File: src/rtl/lsu_pkg.sv
// Shared types and helpers for the load/store unit.
// Contents:
//   lsu_state_e     - unit FSM states
//   lsu_err_e       - response error codes (value is driven on resp_err)
//   F3_*            - RISC-V funct3 codes for the memory access sizes
//   lsu_decode_err  - funct3 legality and alignment check (range is checked by the top)
//   lsu_store_be    - byte enables for a store of the given size and byte offset
package lsu_pkg;

    typedef enum logic [1:0] {
        IDLE   = 2'd0,
        ACCESS = 2'd1,
        WAIT   = 2'd2,
        RESP   = 2'd3
    } lsu_state_e;

    typedef enum logic [1:0] {
        ERR_NONE     = 2'd0,
        ERR_MISALIGN = 2'd1,
        ERR_FUNCT3   = 2'd2,
        ERR_RANGE    = 2'd3
    } lsu_err_e;

    localparam logic [2:0] F3_B  = 3'b000;
    localparam logic [2:0] F3_H  = 3'b001;
    localparam logic [2:0] F3_W  = 3'b010;
    localparam logic [2:0] F3_BU = 3'b100;
    localparam logic [2:0] F3_HU = 3'b101;

    // Illegal funct3 outranks misalignment.
    function automatic lsu_err_e lsu_decode_err(input logic       is_store,
                                                input logic [2:0] funct3,
                                                input logic [1:0] addr_lo);
        logic legal;
        if (is_store)
            legal = (funct3 == F3_B) || (funct3 == F3_H) || (funct3 == F3_W);
        else
            legal = (funct3 == F3_B)  || (funct3 == F3_H) || (funct3 == F3_W) ||
                    (funct3 == F3_BU) || (funct3 == F3_HU);
        if (!legal)
            return ERR_FUNCT3;
        if ((funct3[1:0] == 2'b01) && addr_lo[0])
            return ERR_MISALIGN;
        if ((funct3[1:0] == 2'b10) && (addr_lo != 2'b00))
            return ERR_MISALIGN;
        return ERR_NONE;
    endfunction

    function automatic logic [3:0] lsu_store_be(input logic [2:0] funct3,
                                                input logic [1:0] addr_lo);
        case (funct3[1:0])
            2'b00:   return 4'b0001 << addr_lo;
            2'b01:   return 4'b0011 << {addr_lo[1], 1'b0};
            default: return 4'b1111;
        endcase
    endfunction

endpackage

File: src/rtl/load_store_unit_if.sv
// Request/response handshake bundle between the pipeline and the load/store unit.
// Parameter: TAG_W - destination-register tag width.
// Signals:
//   req_valid/req_ready       - request handshake (pipeline -> unit)
//   req_is_store, req_funct3, req_addr, req_wdata, req_tag - request payload
//   resp_valid/resp_ready     - response handshake (unit -> writeback)
//   resp_tag, resp_data, resp_err                          - response payload
// Modports: slave = the load/store unit, master = the pipeline side.
interface load_store_unit_if #(
    parameter int TAG_W = 5
);
    logic             req_valid;
    logic             req_ready;
    logic             req_is_store;
    logic [2:0]       req_funct3;
    logic [31:0]      req_addr;
    logic [31:0]      req_wdata;
    logic [TAG_W-1:0] req_tag;

    logic             resp_valid;
    logic             resp_ready;
    logic [TAG_W-1:0] resp_tag;
    logic [31:0]      resp_data;
    logic [1:0]       resp_err;

    modport slave (
        input  req_valid, req_is_store, req_funct3, req_addr, req_wdata, req_tag,
        output req_ready,
        output resp_valid, resp_tag, resp_data, resp_err,
        input  resp_ready
    );

    modport master (
        output req_valid, req_is_store, req_funct3, req_addr, req_wdata, req_tag,
        input  req_ready,
        input  resp_valid, resp_tag, resp_data, resp_err,
        output resp_ready
    );
endinterface

File: src/rtl/lsu_load_align.sv
// Combinational load-lane selection and extension.
// Ports:
//   rdata   in  32  raw memory word
//   addr_lo in  2   byte offset within the word
//   funct3  in  3   load funct3 (bit 2 = unsigned, bits 1:0 = size)
//   data    out 32  extended load result
module lsu_load_align (
    input  logic [31:0] rdata,
    input  logic [1:0]  addr_lo,
    input  logic [2:0]  funct3,
    output logic [31:0] data
);
    logic [7:0]  lane_b;
    logic [15:0] lane_h;

    always_comb begin
        case (addr_lo)
            2'd0:    lane_b = rdata[7:0];
            2'd1:    lane_b = rdata[15:8];
            2'd2:    lane_b = rdata[23:16];
            default: lane_b = rdata[31:24];
        endcase
        lane_h = addr_lo[1] ? rdata[31:16] : rdata[15:0];

        case (funct3[1:0])
            2'b00:   data = {{24{~funct3[2] & lane_b[7]}}, lane_b};
            2'b01:   data = {{16{~funct3[2] & lane_h[15]}}, lane_h};
            default: data = rdata;
        endcase
    end
endmodule

File: src/rtl/load_store_unit.sv
// Load/store unit: initiator side of the synchronous data-memory port.
// Accepts one request at a time, checks funct3/alignment/range, performs the
// memory access and returns an extended load result or a store ack.
// Parameters: DMEM_BYTES (memory size, addresses >= fault), TAG_W (tag width).
// Ports:
//   clk, rst_n                   - clock, asynchronous active-low reset
//   bus (load_store_unit_if.slave) - request/response handshakes
//   mem_addr/mem_wdata/mem_we/mem_re out - registered memory command
//   mem_rdata in                 - read data, valid the cycle after mem_re
//   perf_loads/perf_stores/perf_errors out - only when LSU_PERF_CNT_EN is defined
// Optional feature macro: LSU_PERF_CNT_EN.
module load_store_unit
    import lsu_pkg::*;
#(
    parameter int DMEM_BYTES = 16384,
    parameter int TAG_W      = 5
) (
    input  logic                 clk,
    input  logic                 rst_n,
    load_store_unit_if.slave     bus,
    output logic [31:0]          mem_addr,
    output logic [31:0]          mem_wdata,
    output logic [3:0]           mem_we,
    output logic                 mem_re,
    input  logic [31:0]          mem_rdata
`ifdef LSU_PERF_CNT_EN
    ,
    output logic [31:0]          perf_loads,
    output logic [31:0]          perf_stores,
    output logic [31:0]          perf_errors
`endif
);
    lsu_state_e       state_q, state_d;

    logic             is_store_q, is_store_d;
    logic [2:0]       funct3_q, funct3_d;
    logic [1:0]       addr_lo_q, addr_lo_d;
    logic [TAG_W-1:0] tag_q, tag_d;

    logic [31:0]      mem_addr_q, mem_addr_d;
    logic [31:0]      mem_wdata_q, mem_wdata_d;
    logic [3:0]       mem_we_q, mem_we_d;
    logic             mem_re_q, mem_re_d;

    logic             resp_valid_q, resp_valid_d;
    logic [TAG_W-1:0] resp_tag_q, resp_tag_d;
    logic [31:0]      resp_data_q, resp_data_d;
    lsu_err_e         resp_err_q, resp_err_d;

    lsu_err_e         req_err;
    logic [31:0]      load_data;

    lsu_load_align u_load_align (
        .rdata   (mem_rdata),
        .addr_lo (addr_lo_q),
        .funct3  (funct3_q),
        .data    (load_data)
    );

    always_comb begin
        req_err = lsu_decode_err(bus.req_is_store, bus.req_funct3, bus.req_addr[1:0]);
        if ((req_err == ERR_NONE) && (bus.req_addr >= 32'(DMEM_BYTES)))
            req_err = ERR_RANGE;
    end

    always_comb begin
        state_d      = state_q;
        is_store_d   = is_store_q;
        funct3_d     = funct3_q;
        addr_lo_d    = addr_lo_q;
        tag_d        = tag_q;
        mem_addr_d   = mem_addr_q;
        mem_wdata_d  = mem_wdata_q;
        mem_we_d     = '0;
        mem_re_d     = 1'b0;
        resp_valid_d = resp_valid_q;
        resp_tag_d   = resp_tag_q;
        resp_data_d  = resp_data_q;
        resp_err_d   = resp_err_q;

        case (state_q)
            IDLE: begin
                if (bus.req_valid) begin
                    is_store_d = bus.req_is_store;
                    funct3_d   = bus.req_funct3;
                    addr_lo_d  = bus.req_addr[1:0];
                    tag_d      = bus.req_tag;
                    if (req_err != ERR_NONE) begin
                        resp_valid_d = 1'b1;
                        resp_err_d   = req_err;
                        resp_data_d  = '0;
                        resp_tag_d   = bus.req_tag;
                        state_d      = RESP;
                    end else begin
                        mem_addr_d = {bus.req_addr[31:2], 2'b00};
                        if (bus.req_is_store) begin
                            mem_we_d = lsu_store_be(bus.req_funct3, bus.req_addr[1:0]);
                            case (bus.req_funct3[1:0])
                                2'b00:   mem_wdata_d = {4{bus.req_wdata[7:0]}};
                                2'b01:   mem_wdata_d = {2{bus.req_wdata[15:0]}};
                                default: mem_wdata_d = bus.req_wdata;
                            endcase
                        end else begin
                            mem_re_d = 1'b1;
                        end
                        state_d = ACCESS;
                    end
                end
            end
            ACCESS: begin
                if (is_store_q) begin
                    resp_valid_d = 1'b1;
                    resp_err_d   = ERR_NONE;
                    resp_data_d  = '0;
                    resp_tag_d   = tag_q;
                    state_d      = RESP;
                end else begin
                    state_d = WAIT;
                end
            end
            WAIT: begin
                resp_valid_d = 1'b1;
                resp_err_d   = ERR_NONE;
                resp_data_d  = load_data;
                resp_tag_d   = tag_q;
                state_d      = RESP;
            end
            RESP: begin
                if (bus.resp_ready) begin
                    resp_valid_d = 1'b0;
                    state_d      = IDLE;
                end
            end
            default: state_d = IDLE;
        endcase
    end

    always_ff @(posedge clk or negedge rst_n) begin
        if (!rst_n) begin
            state_q      <= IDLE;
            is_store_q   <= 1'b0;
            funct3_q     <= '0;
            addr_lo_q    <= '0;
            tag_q        <= '0;
            mem_addr_q   <= '0;
            mem_wdata_q  <= '0;
            mem_we_q     <= '0;
            mem_re_q     <= 1'b0;
            resp_valid_q <= 1'b0;
            resp_tag_q   <= '0;
            resp_data_q  <= '0;
            resp_err_q   <= ERR_NONE;
        end else begin
            state_q      <= state_d;
            is_store_q   <= is_store_d;
            funct3_q     <= funct3_d;
            addr_lo_q    <= addr_lo_d;
            tag_q        <= tag_d;
            mem_addr_q   <= mem_addr_d;
            mem_wdata_q  <= mem_wdata_d;
            mem_we_q     <= mem_we_d;
            mem_re_q     <= mem_re_d;
            resp_valid_q <= resp_valid_d;
            resp_tag_q   <= resp_tag_d;
            resp_data_q  <= resp_data_d;
            resp_err_q   <= resp_err_d;
        end
    end

    assign bus.req_ready  = (state_q == IDLE);
    assign bus.resp_valid = resp_valid_q;
    assign bus.resp_tag   = resp_tag_q;
    assign bus.resp_data  = resp_data_q;
    assign bus.resp_err   = resp_err_q;
    assign mem_addr       = mem_addr_q;
    assign mem_wdata      = mem_wdata_q;
    assign mem_we         = mem_we_q;
    assign mem_re         = mem_re_q;

`ifdef LSU_PERF_CNT_EN
    logic [31:0] perf_loads_q, perf_stores_q, perf_errors_q;

    // A faulting access is counted only as an error, never as a load/store.
    always_ff @(posedge clk or negedge rst_n) begin
        if (!rst_n) begin
            perf_loads_q  <= '0;
            perf_stores_q <= '0;
            perf_errors_q <= '0;
        end else if ((state_q == RESP) && resp_valid_q && bus.resp_ready) begin
            if (resp_err_q != ERR_NONE)
                perf_errors_q <= perf_errors_q + 32'd1;
            else if (is_store_q)
                perf_stores_q <= perf_stores_q + 32'd1;
            else
                perf_loads_q  <= perf_loads_q + 32'd1;
        end
    end

    assign perf_loads  = perf_loads_q;
    assign perf_stores = perf_stores_q;
    assign perf_errors = perf_errors_q;
`endif

endmodule

File: src/flat_wrapper.sv
// flat-port wrapper written by rule: the top's interface ports become plain ports
module load_store_unit_flat import lsu_pkg::*;
#(
    parameter int DMEM_BYTES = 16384,
    parameter int TAG_W      = 5
)
  (clk, rst_n, mem_addr, mem_wdata, mem_we, mem_re, mem_rdata, bus_req_valid, bus_req_is_store, bus_req_funct3, bus_req_addr, bus_req_wdata, bus_req_tag, bus_req_ready, bus_resp_valid, bus_resp_tag, bus_resp_data, bus_resp_err, bus_resp_ready);
  load_store_unit_if #(.TAG_W(TAG_W)) bus_i ();
  input  logic clk;
  input  logic rst_n;
  output logic [31:0] mem_addr;
  output logic [31:0] mem_wdata;
  output logic [3:0] mem_we;
  output logic mem_re;
  input  logic [31:0] mem_rdata;
  input wire logic [$bits(bus_i.req_valid)-1:0] bus_req_valid;
  input wire logic [$bits(bus_i.req_is_store)-1:0] bus_req_is_store;
  input wire logic [$bits(bus_i.req_funct3)-1:0] bus_req_funct3;
  input wire logic [$bits(bus_i.req_addr)-1:0] bus_req_addr;
  input wire logic [$bits(bus_i.req_wdata)-1:0] bus_req_wdata;
  input wire logic [$bits(bus_i.req_tag)-1:0] bus_req_tag;
  output wire logic [$bits(bus_i.req_ready)-1:0] bus_req_ready;
  output wire logic [$bits(bus_i.resp_valid)-1:0] bus_resp_valid;
  output wire logic [$bits(bus_i.resp_tag)-1:0] bus_resp_tag;
  output wire logic [$bits(bus_i.resp_data)-1:0] bus_resp_data;
  output wire logic [$bits(bus_i.resp_err)-1:0] bus_resp_err;
  input wire logic [$bits(bus_i.resp_ready)-1:0] bus_resp_ready;
  assign bus_i.req_valid = bus_req_valid;
  assign bus_i.req_is_store = bus_req_is_store;
  assign bus_i.req_funct3 = bus_req_funct3;
  assign bus_i.req_addr = bus_req_addr;
  assign bus_i.req_wdata = bus_req_wdata;
  assign bus_i.req_tag = bus_req_tag;
  assign bus_req_ready = bus_i.req_ready;
  assign bus_resp_valid = bus_i.resp_valid;
  assign bus_resp_tag = bus_i.resp_tag;
  assign bus_resp_data = bus_i.resp_data;
  assign bus_resp_err = bus_i.resp_err;
  assign bus_i.resp_ready = bus_resp_ready;
  load_store_unit #(.DMEM_BYTES(DMEM_BYTES), .TAG_W(TAG_W)) u_core (.clk(clk), .rst_n(rst_n), .bus(bus_i), .mem_addr(mem_addr), .mem_wdata(mem_wdata), .mem_we(mem_we), .mem_re(mem_re), .mem_rdata(mem_rdata));
endmodule
File: config.mk
export PLATFORM = asap7
export DESIGN_NAME = load_store_unit_flat
export DESIGN_NICKNAME = d
export VERILOG_FILES = /design/src/rtl/lsu_pkg.sv /design/src/rtl/load_store_unit_if.sv /design/src/rtl/lsu_load_align.sv /design/src/rtl/load_store_unit.sv /design/src/flat_wrapper.sv
export SDC_FILE = /design/constraint.sdc
export NUM_CORES = 1
export LEC_CHECK = 0
export ABC_CLOCK_PERIOD_IN_PS = 260
export BUFFER_PORTS_ARGS = -buffer_cell BUFx2_ASAP7_75t_R
export CAP_MARGIN = 10
export CORE_MARGIN = 1
export CORE_UTILIZATION = 40
export CORNER = BC
export CTS_CLUSTER_SIZE = 16
export DETAILED_ROUTE_END_ITERATION = 8
export GPL_ROUTABILITY_DRIVEN = 0
export PLACE_DENSITY = 0.77
export SYNTH_ARGS = -nofsm -noshare
export SYNTH_HDL_FRONTEND = slang
export SYNTH_HIERARCHICAL = 1
export SYNTH_MINIMUM_KEEP_SIZE = 0
export SYNTH_SLANG_ARGS = --single-unit
File: constraint.sdc
# times in ps, capacitances in fF
create_clock -name clk -period 260 [get_ports clk]
set_input_delay 26 -clock clk [delete_from_list [all_inputs] [get_ports clk]]
set_output_delay 26 -clock clk [all_outputs]
set_load 2 [all_outputs]
==> flow_summary.json, run 1 <==
{
  "outcome": "finished clean",
  "grt_max_degree": 38,
  "die_area_sq_um": 305,
  "ys_seq_area_share_pct": 47.6,
  "cp-end-kind": "flop",
  "ys_top_cells_by_area": "DFFASRHQNx1 48%, INVx1 6.3%, NAND2x1 4.7%, AO221x1 4.4%, OA211x2 4.3%",
  "drtAntennaViolNets": 0,
  "crit_fanout": 23,
  "setup_viol": 0,
  "worstSetupPathType": "reg2reg",
  "syn_area_per_cell_sq_um": 0.141,
  "routed_wl_microns": 2510,
  "synth_top_area_share_pct": 47.6,
  "period_minus_slack_ps": 245,
  "final.setup_skew_ps": 8.82,
  "finalSetupTns_ps": 0,
  "hp-class": "in2reg",
  "hold_buffers": 107,
  "clock_latency_ps": 65,
  "io_pins": 219,
  "wl_m3_microns": 1240,
  "die_w_microns": 17.5,
  "placement.io_buffers": 216,
  "grt_overflow_total": 0,
  "synth_top_area_cell": "DFFASRHQNx1",
  "syn_area_sq_um": 95.6,
  "grt_first_pass_wirelength_microns": 3900,
  "drive_gt1_share_pct": 43.6,
  "crit_required_ps": 313,
  "synthArstFlopShare_pct": 100,
  "antenna_cells": 0,
  "synth_ff_type": "DFFASRHQNx1",
  "row_count": 56,
  "start_util_pct": 41.1,
  "htree_levels": 4,
  "cts.clk_slew.worst_paths_ps": 12,
  "hpwl_microns": 1750,
  "period_share_pct": 94.3,
  "cts_buffers": 17,
  "cts_setup_buffers": 0,
  "layout.nets": 1239,
  "startpoint_type": "flop",
  "fmax_ghz": 4.08,
  "power.leakage_nw": 72.7,
  "worstPathArrival_ps": 298,
  "max-vdd-ir-drop_uv": 8280,
  "avgRoutedWirePerCell_microns": 2.00,
  "vias": 8344,
  "coreArea_sq_um": 233,
  "rsz0062_at_grt": "no",
  "ys_types": 32,
  "post_cts_resized": 0,
  "drc": 0,
  "maxCapViolCount": 0,
  "syn_inst": 679,
  "power.density_nw_per_um2": 22300,
  "grtUsageTotal_pct": 9.94,
  "slew_headroom_pct": 67.6,
  "viasPerCell": 6.65,
  "grt_pass1_vias": 7735,
  "drtIter0Drc": 366,
  "hold_viol": 0,
  "final_area_sq_um": 131,
  "clk_path_buf_depth": 2,
  "drtPass1Iterations": 4,
  "ys_ff_latch": 120,
  "worst_pin_slew_ps": 104,
  "fill_cells": 1164,
  "slew_viol_final": 0,
  "yosysWarnings": 34,
  "area_growth_syn_to_layout_pct": 37.2,
  "m4WireLength_microns": 322,
  "cts-root-buf": "BUFx4",
  "dieHeight_microns": 17.5,
  "cts_sinks": 120,
  "cts_tree": "done",
  "placed_cell_area_sq_um": 117,
  "wl_m2_microns": 831
}
[layout by cell type, fill, tap and decap left out, types with 7 or more instances in the layout]
| cell | netlist | final |
|---|---|---|
| BUFx3 | 8 | 18 |
| AO21x1 | 39 | 39 |
| BUFx10 | 0 | 16 |
| INVx5 | 0 | 7 |
| OA211x2 | 35 | 35 |
| OA21x2 | 34 | 34 |
| AND3x1 | 7 | 7 |
| INVx1 | 137 | 137 |
| AO221x1 | 29 | 29 |
| DFFASRHQNx1 | 120 | 120 |
| AND2x2 | 21 | 21 |
| NOR2x1 | 43 | 43 |
| NAND2x1 | 51 | 51 |
| AO32x1 | 34 | 34 |
| BUFx2 | 33 | 344 |
| AOI21x1 | 26 | 26 |
| OR3x1 | 13 | 13 |
| TIEHIx1 | 1 | 120 |
| AO22x1 | 11 | 11 |
[synthesized netlist by cell type (4+ instances only)]
cell,count
AND3x1,7
BUFx6f,8
BUFx3,8
AO21x1,39
OAI21x1,4
AOI21x1,26
INVx1,137
OA21x2,34
DFFASRHQNx1,120
OA211x2,35
AO221x1,29
NAND2x1,51
NOR2x1,43
AO22x1,11
OR4x1,5
AND2x2,21
AO211x2,4
BUFx2,33
OR3x1,13
AO32x1,34
[report_power, final]
group	internal (mW)	switching [mW]
combinational	0.637	0.707
sequential	0.770	0.0640
clock	0.403	0.348
total	1.81	1.12
[state kept, by name (all words and copies together), names as in the netlist, 2 cells and up]
name,flops
u_core/bus.resp_err,2
u_core/mem_wdata,32
u_core/addr_lo_q,2
u_core/bus.resp_tag,5
u_core/tag_q,5
u_core/state_q,2
u_core/bus.resp_data,32
u_core/funct3_q,3
u_core/mem_addr,30
u_core/mem_we,4
[worst paths after layout]
path	end	cells after the start	startpoint	slack, ps
max	u_core/bus.resp_data[16]$_DFFE_PN0P_	6	u_core/addr_lo_q[1]$_DFFE_PN0P_	15
min	u_core/bus.resp_data[6]$_DFFE_PN0P_	3	mem_rdata[6]	2
min reg2reg	u_core/mem_wdata[12]$_DFFE_PN0P_	1	u_core/mem_wdata[12]$_DFFE_PN0P_	39
min in group asynchronous	u_core/bus.resp_data[15]$_DFFE_PN0P_	4	rst_n	7
max in group asynchronous	u_core/bus.resp_data[16]$_DFFE_PN0P_	5	rst_n	184
max reg2reg	u_core/bus.resp_data[16]$_DFFE_PN0P_	6	u_core/addr_lo_q[1]$_DFFE_PN0P_	15
[stage by stage]
stage / power (mW) / instances / hold slack, ps / utilization (%) / setup slack [ps]
4_1_cts: 2.92 / 1233 / 0.148 / 55.7 / 23.0
2_1_floorplan: 1.93 / 799 / 9.10 / - / 46.0
5_1_grt: 3.02 / 1255 / 0.0443 / 56.4 / 9.86
6_report: 2.93 / 1255 / 2.20 / 56.4 / 14.9
3_3_place_gp: 2.12 / 1094 / 39.3 / 50.2 / 30.0
3_5_place_dp: 2.14 / 1094 / 39.3 / 50.2 / 26.5
[worst max-delay path: stages, from the launching register on]
cell         delay [ps]
DFFASRHQNx1          45
INVx1                29
INVx1                28
OR3x1                27
OA211x2              45
AO221x1              32
AO32x1               23
[per-layer routing]
metal / track usage [%] / share of wire, % / up-vias
M7: 0 / 0 / -
M2: 21.2 / 33 / 4459
M4: 4.17 / 13 / 135
M1: - / - / 3064
M5: 3.48 / 4.8 / 0
M3: 20.0 / 49 / 686
M6: 0 / 0 / 0
[cells by family after synthesis]
family	synth area share, %
AO/OA/AOI/OAI	26.7
AND/OR/NAND/NOR	13.8
buffers and inverters	11.7
flip-flops	47.6
other	0.0915
XOR/XNOR	0.168
[final cells by class]
type | instances | area, sq um | share of cell area [%]
flip-flops and latches | 120 | 45.5 | 34.7
multi-input cells | 365 | 38.9 | 29.6
repair buffers | 366 | 27.2 | 20.8
inverters | 138 | 6.05 | 4.61
tie cells | 122 | 5.34 | 4.07
clock buffers | 17 | 3.37 | 2.57
well taps | 112 | 3.27 | 2.49
clock inverters | 15 | 1.62 | 1.23
Note: power is estimated with default switching activity, not from simulation.
==> inputs of run 2 (changes only) <==
CORE_ASPECT_RATIO = 1.5   (was default)
CTS_CLUSTER_DIAMETER = 20   (was default)
==> run 2 against run 1 <==
Effect of this change: wire length down 1.7%; critical path depth unchanged; register-to-register slack better by 17 ps; non-clock buffer count down 4; critical endpoint is now u_core/bus.resp_data[10]$_DFFE_PN0P_; highest routed layer unchanged.
==> flow_summary.json, run 2 (synthesis gave the netlist of run 1 again) <==
{
  "outcome": "finished clean",
  "avgRoutedWirePerCell_microns": 1.94,
  "die_area_sq_um": 306,
  "drive_gt1_share_pct": 43.3,
  "drc": 0,
  "hp-class": "in2reg",
  "period_share_pct": 87.6,
  "power.density_nw_per_um2": 22500,
  "cts-root-buf": "BUFx4",
  "worstPathArrival_ps": 282,
  "grt_first_pass_wirelength_microns": 3780,
  "drtIter0Drc": 343,
  "die_w_microns": 14.6,
  "drtPass1Iterations": 5,
  "cts.clk_slew.worst_paths_ps": 11,
  "crit_family": "compound AO/OA/AOI/OAI gates",
  "fin_cells": 1275,
  "setup_viol": 0,
  "cts_sinks": 120,
  "place_ws_ps": 34.7,
  "io_pins": 219,
  "cts_buffers": 17,
  "slew_viol_final": 0,
  "maxCapViolCount": 0,
  "grt_max_degree": 38,
  "crit_buf_inv": 1,
  "final.setup_skew_ps": 3.45,
  "cts_tree": "done",
  "antenna_cells": 0,
  "crit_slowest_cell": "OA211x2",
  "timing.hold.ws_ps": 3.04,
  "crit_required_ps": 314,
  "cpPeakStageDelay_ps": 49,
  "rsz0062_at_grt": "no",
  "area_growth_syn_to_layout_pct": 37.9,
  "hpwl_microns": 1800,
  "startpoint_type": "flop",
  "coreArea_sq_um": 234,
  "final_cell_mix": "341 x BUFx2, 137 x INVx1, 120 x DFFASRHQNx1, 120 x TIEHIx1, 51 x NAND2x1",
  "start_util_pct": 40.8,
  "worst_pin_slew_ps": 104,
  "fill_cells": 1203,
  "fin_ws_ps": 32.3,
  "finalSetupTns_ps": 0,
  "utilization_pct": 56.2,
  "slew_headroom_pct": 67.6,
  "clock_latency_ps": 61,
  "htree_levels": 4,
  "grt_overflow_total": 0,
  "layout.nets": 1235,
  "hold_viol": 0,
  "dieHeight_microns": 20.9,
  "dp_cells": 1122,
  "routed_wl_microns": 2470,
  "row_count": 69,
  "max-vdd-ir-drop_uv": 6250,
  "viasPerCell": 6.28,
  "grtUsageTotal_pct": 9.77,
  "drtAntennaViolNets": 0,
  "fmax_ghz": 4.39,
  "placement.io_buffers": 216,
  "critical_path.cell_chain": "INVx1 -> NOR2x2 -> OA211x2 -> OA211x2 -> AO221x1 -> AO32x1",
  "grt_pass1_vias": 7514,
  "layout_commonest_cell": "BUFx2",
  "crit_top_cell": "OA211x2",
  "worstSetupPathType": "reg2reg",
  "period_minus_slack_ps": 228,
  "cp-end-kind": "flop",
  "vias": 8010,
  "crit_fanout": 23,
  "clk_path_buf_depth": 2,
  "power.leakage_nw": 72.9
}
[run 2: where the power goes]
part	internal, mW	switching [mW]
combinational	0.637	0.695
sequential	0.771	0.0659
clock	0.508	0.290
total	1.92	1.05
[run 2: worst min-delay path, delay by kind of cell]
family / cells / cell delay [ps]
buf+inv: 1 / 12
compound gates: 2 / 37
[run 2: layer usage]
metal / vias to the layer above / global-route usage [%] / wire length [microns]
M1: 3054 / - / -
M5: 0 / 3.29 / 109
M6: 0 / 0 / 0
M2: 4248 / 19.1 / 780
M7: - / 0 / 0
M3: 576 / 21.5 / 1310
M4: 132 / 3.69 / 274
[run 2: cell type report]
type	count	area, sq um	area share [%]
sequential	120	45.5	34.5
multi-input combinational	365	38.9	29.5
timing repair buffer	362	27.0	20.5
inverter	138	6.05	4.59
tie	122	5.34	4.05
clock buffer	25	4.69	3.56
tap	138	4.02	3.05
clock inverter	5	0.408	0.310
[run 2: what timing repair did]
item,in CTS,in global routing
gates resized for setup,0,0
hold buffers,109,14
hold endpoints to repair,115,14
setup buffers,0,0
[run 2: final timing paths]
check                                                 startpoint                                    to  slack (ps)  cells after the start
worst min register to register  u_core/mem_wdata[12]$_DFFE_PN0P_      u_core/mem_wdata[12]$_DFFE_PN0P_          39                      1
worst min-delay path                               mem_rdata[25]  u_core/bus.resp_data[25]$_DFFE_PN0P_           3                      3
max in group asynchronous                                  rst_n  u_core/bus.resp_data[19]$_DFFE_PN0P_         189                      5
worst max-delay path              u_core/funct3_q[1]$_DFFE_PN0P_  u_core/bus.resp_data[10]$_DFFE_PN0P_          32                      6
worst max register to register    u_core/funct3_q[1]$_DFFE_PN0P_  u_core/bus.resp_data[10]$_DFFE_PN0P_          32                      6
min in group asynchronous                                  rst_n      u_core/mem_wdata[14]$_DFFE_PN0P_          15                      4
[run 2: through the flow]
| stage | instance area (sq um) | power [mW] |
|---|---|---|
| 2_1_floorplan | 101 | 1.93 |
| 3_3_place_gp | 118 | 2.13 |
| 3_5_place_dp | 118 | 2.14 |
| 4_1_cts | 131 | 2.97 |
| 5_1_grt | 132 | 3.06 |
| 6_report | 132 | 2.97 |
